File: src/rtl/wb_timer_pkg.sv
// Shared constants and types for the wb_timer Wishbone timer block.
package wb_timer_pkg;

    localparam int PRESC_W = 16;

    localparam logic [2:0] REG_CTRL   = 3'd0;
    localparam logic [2:0] REG_PRESC  = 3'd1;
    localparam logic [2:0] REG_COUNT  = 3'd2;
    localparam logic [2:0] REG_CMP    = 3'd3;
    localparam logic [2:0] REG_STATUS = 3'd4;

    localparam int CTRL_EN     = 0;
    localparam int CTRL_RELOAD = 1;
    localparam int CTRL_IE     = 2;

    typedef struct packed {
        logic ie;
        logic reload;
        logic en;
    } ctrl_t;

    // Replace only the byte lanes enabled in sel.
    function automatic logic [31:0] byte_merge(input logic [31:0] old_val,
                                               input logic [31:0] new_val,
                                               input logic [3:0]  sel);
        logic [31:0] r;
        r = old_val;
        for (int i = 0; i < 4; i++)
            if (sel[i]) r[8*i +: 8] = new_val[8*i +: 8];
        return r;
    endfunction

endpackage

File: src/rtl/wb_timer_prescaler.sv
// Free-running divider: one-cycle tick every div+1 enabled clocks.
module wb_timer_prescaler
    import wb_timer_pkg::*;
(
    input  logic               clk_i,
    input  logic               rst_ni,
    input  logic               en,
    input  logic               clr,
    input  logic [PRESC_W-1:0] div,
    output logic               tick
);

    logic [PRESC_W-1:0] presc_cnt;

    // A clear edge restarts the period and never produces a tick itself.
    assign tick = en && !clr && (presc_cnt == div);

    always_ff @(posedge clk_i or negedge rst_ni) begin
        if (!rst_ni)
            presc_cnt <= '0;
        else if (clr)
            presc_cnt <= '0;
        else if (en)
            presc_cnt <= tick ? '0 : presc_cnt + 1'b1;
    end

endmodule

File: src/rtl/wb_timer.sv
// Wishbone classic responder with a prescaled 32-bit compare timer and level irq.
module wb_timer
    import wb_timer_pkg::*;
#(
    parameter int          ADDR_W  = 30,
    parameter logic [31:0] CMP_RST = 32'hFFFF_FFFF
) (
    input  logic              clk_i,
    input  logic              rst_ni,
    input  logic [ADDR_W-1:0] adr_i,
    input  logic [31:0]       dat_i,
    input  logic [3:0]        sel_i,
    input  logic              we_i,
    input  logic              cyc_i,
    input  logic              stb_i,
    output logic              ack_o,
    output logic [31:0]       dat_o,
    output logic              irq_o
);

    ctrl_t              ctrl;
    logic [PRESC_W-1:0] presc;
    logic [31:0]        count;
    logic [31:0]        cmp;
    logic               match;
    logic               tick;
    logic [31:0]        rdata;

    logic [2:0] reg_sel;
    logic       accept;
    logic       wr_ctrl, wr_presc, wr_count, wr_cmp, wr_status;
    logic       hit;
    logic       unused_adr;

    assign reg_sel    = adr_i[2:0];
    assign unused_adr = ^adr_i[ADDR_W-1:3];

    // The ack flop doubles as the IDLE/ACK state: no accept while ack_o is high.
    assign accept    = cyc_i && stb_i && !ack_o;
    assign wr_ctrl   = accept && we_i && (reg_sel == REG_CTRL);
    assign wr_presc  = accept && we_i && (reg_sel == REG_PRESC);
    assign wr_count  = accept && we_i && (reg_sel == REG_COUNT);
    assign wr_cmp    = accept && we_i && (reg_sel == REG_CMP);
    assign wr_status = accept && we_i && (reg_sel == REG_STATUS);

    assign hit   = tick && (count == cmp);
    assign irq_o = match && ctrl.ie;

    wb_timer_prescaler u_prescaler (
        .clk_i  (clk_i),
        .rst_ni (rst_ni),
        .en     (ctrl.en),
        .clr    ((wr_ctrl && sel_i[0]) || wr_presc),
        .div    (presc),
        .tick   (tick)
    );

    always_comb begin
        // NOTE: default first so every path assigns rdata and no latch is inferred.
        rdata = '0;
        case (reg_sel)
            REG_CTRL:   rdata = {29'b0, ctrl};
            REG_PRESC:  rdata = {16'b0, presc};
            REG_COUNT:  rdata = count;
            REG_CMP:    rdata = cmp;
            REG_STATUS: rdata = {31'b0, match};
            default:    rdata = '0;
        endcase
    end

    always_ff @(posedge clk_i or negedge rst_ni) begin
        if (!rst_ni) begin
            ack_o <= 1'b0;
            dat_o <= '0;
        end else begin
            ack_o <= accept;
            if (accept) dat_o <= rdata;
        end
    end

    always_ff @(posedge clk_i or negedge rst_ni) begin
        if (!rst_ni) begin
            ctrl  <= '0;
            presc <= '0;
            count <= '0;
            cmp   <= CMP_RST;
            match <= 1'b0;
        end else begin
            // NOTE: non-blocking assignments later in this block override earlier
            // ones, which encodes the priorities: match set beats clear, bus
            // writes to COUNT and CTRL beat the timer's own updates.
            if (wr_status && sel_i[0] && dat_i[0]) match <= 1'b0;

            if (hit) begin
                match <= 1'b1;
                if (ctrl.reload) count   <= '0;
                else             ctrl.en <= 1'b0;
            end else if (tick) begin
                count <= count + 32'd1;
            end

            if (wr_ctrl && sel_i[0])
                ctrl <= ctrl_t'({dat_i[CTRL_IE], dat_i[CTRL_RELOAD], dat_i[CTRL_EN]});
            if (wr_presc)
                presc <= {sel_i[1] ? dat_i[15:8] : presc[15:8],
                          sel_i[0] ? dat_i[7:0]  : presc[7:0]};
            if (wr_count) count <= byte_merge(count, dat_i, sel_i);
            if (wr_cmp)   cmp   <= byte_merge(cmp, dat_i, sel_i);
        end
    end

endmodule
File: config.mk
export PLATFORM = asap7
export DESIGN_NAME = wb_timer
export DESIGN_NICKNAME = d
export VERILOG_FILES = /design/src/rtl/wb_timer_pkg.sv /design/src/rtl/wb_timer_prescaler.sv /design/src/rtl/wb_timer.sv
export SDC_FILE = /design/constraint.sdc
export NUM_CORES = 1
export LEC_CHECK = 0
export ABC_AREA = 0
export BUFFER_PORTS_ARGS = -buffer_cell BUFx2_ASAP7_75t_R
export CELL_PAD_IN_SITES_DETAIL_PLACEMENT = 0
export CELL_PAD_IN_SITES_GLOBAL_PLACEMENT = 1
export CORE_MARGIN = 2
export CORE_UTILIZATION = 52
export CORNER = BC
export CTS_CLUSTER_SIZE = 14
export DETAILED_ROUTE_END_ITERATION = 12
export HOLD_SLACK_MARGIN = 12.0
export PLACE_DENSITY = 0.95
export SYNTH_ARGS = -nofsm -noshare
export SYNTH_HDL_FRONTEND = slang
export SYNTH_SLANG_ARGS = --single-unit
export TNS_END_PERCENT = 100
File: constraint.sdc
# times in ps, capacitances in fF
create_clock -name clk_i -period 662 [get_ports clk_i]
set_input_delay 66.2 -clock clk_i [delete_from_list [all_inputs] [get_ports clk_i]]
set_output_delay 66.2 -clock clk_i [all_outputs]
set_load 2 [all_outputs]
======== Word-level counts from Yosys, hierarchy flattened ========
Cells that the tools add are included.
Widths: inputs -> output; s select.
cells by class
  add/subtract/negate cells ............... 2
  equal/unequal tests ..................... 12
  muxes and demuxes ....................... 17
  reductions and logical operators ........ 34
operator list
  kind                   count
  $pmux 32 s5            1
  $mux 32                4
  $mux 16                3
  $add 32x1->32 const B  1
  $eq 32x32->1           1
  $mux 8                 4
  $add 16x1->16 const B  1
  $eq 16x16->1           1
  $logic_and 1x1->1      15
  $reduce_and 2->1       7
  $reduce_and 3->1       4
  $ne 2x2->1 const B     4
  $eq 3x2->1 const B     2
  $reduce_bool 2->1      3
  $mux 1                 5
  $eq 3x1->1 const B     1
  $eq 3x3->1 const B     1
  $logic_not 3->1        1
  $ne 3x3->1 const B     1
  $reduce_bool 3->1      1
  $logic_not 1->1        2
  $ne 2x1->1 const B     1
  $logic_or 1x1->1       1
storage, ports and cells
  bits in registers ....................... 133
  logic and storage cells ................. 82

======== Longest topological paths before layout ========
  depth in word-level cells ............... 12
  depth in mapped cells ................... 10
  gate-level depth less buffers ........... 8

======== Modules after synthesis ========
Synthesis repeated with hierarchy kept, for this count alone.
unflattened totals
  cell total of the unflattened synthesis .. 950
  area, all modules ....................... 128.508 µm²
modules (own cells, without submodules)
  module              times used  cells each  area each (µm²)  seq. area each (µm²)
  wb_timer            1           825         111.668          44.352
  wb_timer_prescaler  1           125         16.840           6.065

======== Worst setup path after synthesis ========
No wires, ideal clock.
  path type ............................... input to register
  start ................................... input port adr_i[0]
  end ..................................... register u_prescaler.presc_cnt[15]
  setup time .............................. 14.6 ps
  arrival time ............................ 287.9 ps
  slack ................................... 359.5 ps
  stages .................................. 9
  buffers on the path ..................... 2
  path through ............................ BUFx2 NOR2x1 OR5x1 AO21x1 BUFx2 OR5x1 OR4x1 XOR2x2 AND2x2
between the ends
  word-level cells in the longest chain between the ends .. 10
  elaborated cells on any way between the ends .. 13
  classes of those cells .................. eq/ne: 1; mux: 3; reduce/logical: 9
RTL lines
  what                             line                      RTL
  start, declared                  wb_timer.sv:10            input logic [ADDR_W-1:0] adr_i,
  $logic_not 3->1                  wb_timer.sv:40            assign wr_ctrl = accept && we_i && (reg_sel == REG_CTRL);
  $logic_and 1x1->1                wb_timer.sv:40
  $logic_and 1x1->1                wb_timer.sv:53            .clr ((wr_ctrl && sel_i[0]) || wr_presc),
  $logic_or 1x1->1 (*)             wb_timer.sv:53
  $logic_not 1->1                  wb_timer_prescaler.sv:16  assign tick = en && !clr && (presc_cnt == div);
  $logic_and 1x1->1 (2 in series)  wb_timer_prescaler.sv:16
  $mux 16                          wb_timer_prescaler.sv:24  presc_cnt <= tick ? '0 : presc_cnt + 1'b1;
  $mux 16                          wb_timer_prescaler.sv:23  else if (en)
  $mux 16                          wb_timer_prescaler.sv:21  else if (clr)
  end signal, assigned             wb_timer_prescaler.sv:24
  end, declared                    wb_timer_prescaler.sv:13  logic [PRESC_W-1:0] presc_cnt;
Mark *: on every way between the ends. The rest lies on a longest branch, timed or not. The select of a mux whose other input is x is not followed.
A chain may end at the register's enable or synchronous reset.

======== Worst setup path after layout ========
  start ................................... input port adr_i[0]
  end ..................................... register count[27]
between the ends
  word-level cells in the longest chain between the ends .. 10
  elaborated cells on any way between the ends .. 18
  classes of those cells .................. eq/ne: 4; mux: 2; reduce/logical: 12
RTL lines
  what                                                                 line                      RTL
  $logic_not 3->1                                                      wb_timer.sv:40
  $logic_and 1x1->1                                                    wb_timer.sv:40
  $logic_and 1x1->1                                                    wb_timer.sv:53
  $logic_or 1x1->1                                                     wb_timer.sv:53
  $logic_not 1->1                                                      wb_timer_prescaler.sv:16
  $logic_and 1x1->1 (2 in series)                                      wb_timer_prescaler.sv:16
  $logic_and 1x1->1                                                    wb_timer.sv:46            assign hit = tick && (count == cmp);
  $ne 3x3->1 (no source line) (tied with other cells)                  n/a
  $reduce_and 3->1 (no source line) / $mux 32 (equally long branches)  n/a
  end signal, assigned                                                 wb_timer.sv:99            count <= count + 32'd1;
  end signal, assigned                                                 wb_timer.sv:107           if (wr_count) count <= byte_merge(count, dat_i, sel_i);
  end, declared                                                        wb_timer.sv:23            logic [31:0] count;
Parallel ways exist; a longest one is shown, timed or not.

==> flow_summary.yaml <==
status:
  status: "finished, final reports clean"
floorplan:
  rows: 54
  core_area_um2: 214.2
  die_y_um: 18.78
  start_util_pct: 53.07
  die_w_um: 18.78
  die_area_um2: 352.8
  ioPinCount: 105
critical_path:
  endpoint_kind: "register"
  start_kind: "primary input"
  reg2reg_from: "ack_o$_DFF_PN0_"
  r2r_end: "count[27]$_DFFE_PN0P_"
  r2r_slack_ps: 300
  slowest_stage: "NOR2x1"
  worst-path-max-fanout: 32
  worstPathCellList: "BUFx2 > NOR2x1 > NAND2x1 > NOR2x1 > AND2x2 > OAI22x1 > INVx1 > AO22x1"
  required_ps: 715
  critPathKind: "primary input to register"
  reg2reg_depth: 8
  path_common_cell: "NOR2x1"
  cpPeakStageDelay_ps: 108
  crit_arrival_ps: 442
clock_network:
  ctsLongestPathBuffers: 2
  cts_root_buf: "BUFx4"
  worstSkewPairLatency_ps: 63
  clock_sinks: 133
  cts_resized: 0
  cts_tree: "done"
  cts_max_level: 4
  clk_pin_slew_ps: 11
  cts_buffers: 17
  postCtsHoldBufs: 0
  postCtsSetupRepairBufs: 0
placement:
  dp_hpwl_um: 1787
  gp_congestion: 0.5805
  postPlaceCellArea_um2: 124.5
  port-buffer-count: 77
synth:
  synth.top_cell.area_share_pct: 44.36
  yosysMostFrequentCell: "DFFASRHQNx1"
  async_reset_ff_share_pct: 100.0
  avgSynthCellArea_um2: 0.1459
  ys_ff_latch: 133
  netlist_area_um2: 113.7
  synthTopCellsByArea: "DFFASRHQNx1 44%, AO21x1 6.8%, NOR2x1 5.6%"
  yosys_most_used_dff: "DFFASRHQNx1"
  synth_commonest_cells: "133 x DFFASRHQNx1, 88 x AO21x1, 79 x INVx1"
  yosys_warnings: 1
  synth_cell_types: 33
  synth_area_leader_cell: "DFFASRHQNx1"
  yosysSeqAreaShare_pct: 44.36
  synthCells: 779
layout:
  num_antenna_cells: 0
  syn_to_final_growth_pct: 13.95
  utilization_pct: 60.47
  layout-drive-gt1-share_pct: 28.62
  final_area_um2: 129.5
  final_nets: 1028
sta:
  tightest_slew_ps: 217.0
  tns_ps: 0
  fin_crit_ps: 389.6
  setup_viol: 0
  maxSlewViolCount: 0
  hold_viol_final: 0
  skew_ps: 4.006
  fmax_ghz: 2.567
  hold_slack_ps: 18.20
  rsz0062_at_grt: "false"
  slew_headroom_pct: 32.18
  post-route-period-util_pct: 58.85
detailed_routing:
  post_drt_wl_per_cell_um: 2.342
  drc_errors: 0
  ant_nets: 0
  routed_via_density: 7.625
  wl_m2_um: 895
  routed-wl-m3_um: 1222
  dr.pass1.iters: 4
  m4_length_um: 293
  wirelength_um: 2520
  drt_iter0_drc: 267
  vias: 8204
pwr:
  vdd_drop_max_mv: 2.102
  totalPowerFinal_uw: 891.8
  power_density_nw_per_um2: 6886
  p_leak_nw: 67.36
hold_path:
  hold_depth: 2
  hp-start: "dat_i[17]"
  holdPathEnd: "cmp[17]$_DFFE_PN1P_"
  holdCritPathClass: "primary input to register"
global_routing:
  grtUsageTotal_pct: 8.785
  grt_pass1_vias: 7314
  grt_pass1_wl_um: 3920
  grt_overflow: 0
  grt_max_degree: 76
run:
  cap_violations: 0
==> power by group <==
group	switching (mW)	internal, mW
clock network	0.118	0.201
logic	0.0929	0.125
registers	0.0503	0.305
total	0.261	0.630
==> cell usage in the layout (no fill, tap or decap), types with 2 or more instances in the layout <==
cell	count
NAND2x1	18
INVx1	79
AO32x1	18
NAND3x1	2
BUFx8	4
OR3x1	21
XNOR2x2	19
OAI22x1	5
TIEHIx1	133
OA222x2	13
AND4x1	9
AO221x1	10
BUFx12	2
XOR2x2	38
AOI21x1	21
AO21x1	88
AND2x2	21
OAI21x1	12
INVx3	2
OR2x2	30
NOR2x1	73
OR5x1	6
BUFx10	16
OA211x2	20
BUFx3	3
BUFx2	81
OA22x2	7
AND3x1	18
AOI22x1	5
OR4x1	23
AO22x1	13
AND5x1	2
DFFASRHQNx1	133
OA21x2	19
==> worst max-delay path by stage <==
stage | slack (ps) | start | endpoint
4_1_cts | 286 | adr_i[0] | count[27]$_DFFE_PN0P_
2_1_floorplan | 359 | adr_i[0] | u_prescaler.presc_cnt[15]$_DFFE_PN0P_
3_5_place_dp | 223 | adr_i[0] | count[26]$_DFFE_PN0P_
3_3_place_gp | 229 | adr_i[0] | count[27]$_DFFE_PN0P_
6_report | 272 | adr_i[0] | count[27]$_DFFE_PN0P_
5_1_grt | 267 | adr_i[0] | count[29]$_DFFE_PN0P_
==> kinds of logic after synthesis <==
logic type,count (synthesis),share of synthesized area [%]
compound gates,232,22.89
simple gates,224,18.05
flops,133,44.36
buf+inv,132,6.620
xor+xnor,57,8.044
other cells,1,0.03849
==> worst max-delay path, delay by kind of cell <==
family,cells,cell delay [ps]
simple gates,4,252
compound gates,2,61
buf+inv,2,52
==> routing by layer <==
metal / part of all wire [%] / global-route usage [%]
M6: 0.040 / 0
M5: 4.2 / 2.764
M2: 36 / 20.47
M4: 12 / 2.518
M3: 48 / 17.28
M7: 0 / 0
==> through the flow <==
stage / instances / setup WS (ps)
2_1_floorplan: 911 / 359.5
3_3_place_gp: 1046 / 229.2
3_5_place_dp: 1046 / 223.2
4_1_cts: 1076 / 285.7
5_1_grt: 1076 / 267.2
6_report: 1076 / 272.4
==> area by class of cell <==
| type | count | area [µm²] |
|---|---|---|
| inverter | 79 | 3.455 |
| multi-input combinational | 513 | 55.67 |
| tie | 133 | 5.817 |
| clock inverter | 2 | 0.1458 |
| timing repair buffer | 80 | 5.949 |
| fill | 1121 | 84.65 |
| clock buffer | 28 | 4.899 |
| tap | 108 | 3.149 |
| sequential | 133 | 50.42 |
==> sequential cells by signal, summed over array words and instances (netlist names) <==
| register | count |
|---|---|
| ack_o | 1 |
| dat_o | 32 |
| cmp | 32 |
| ctrl | 3 |
| u_prescaler.presc_cnt | 16 |
| presc | 16 |
| match | 1 |
| count | 32 |
No activity file was read; power rests on OpenSTA's default activity.
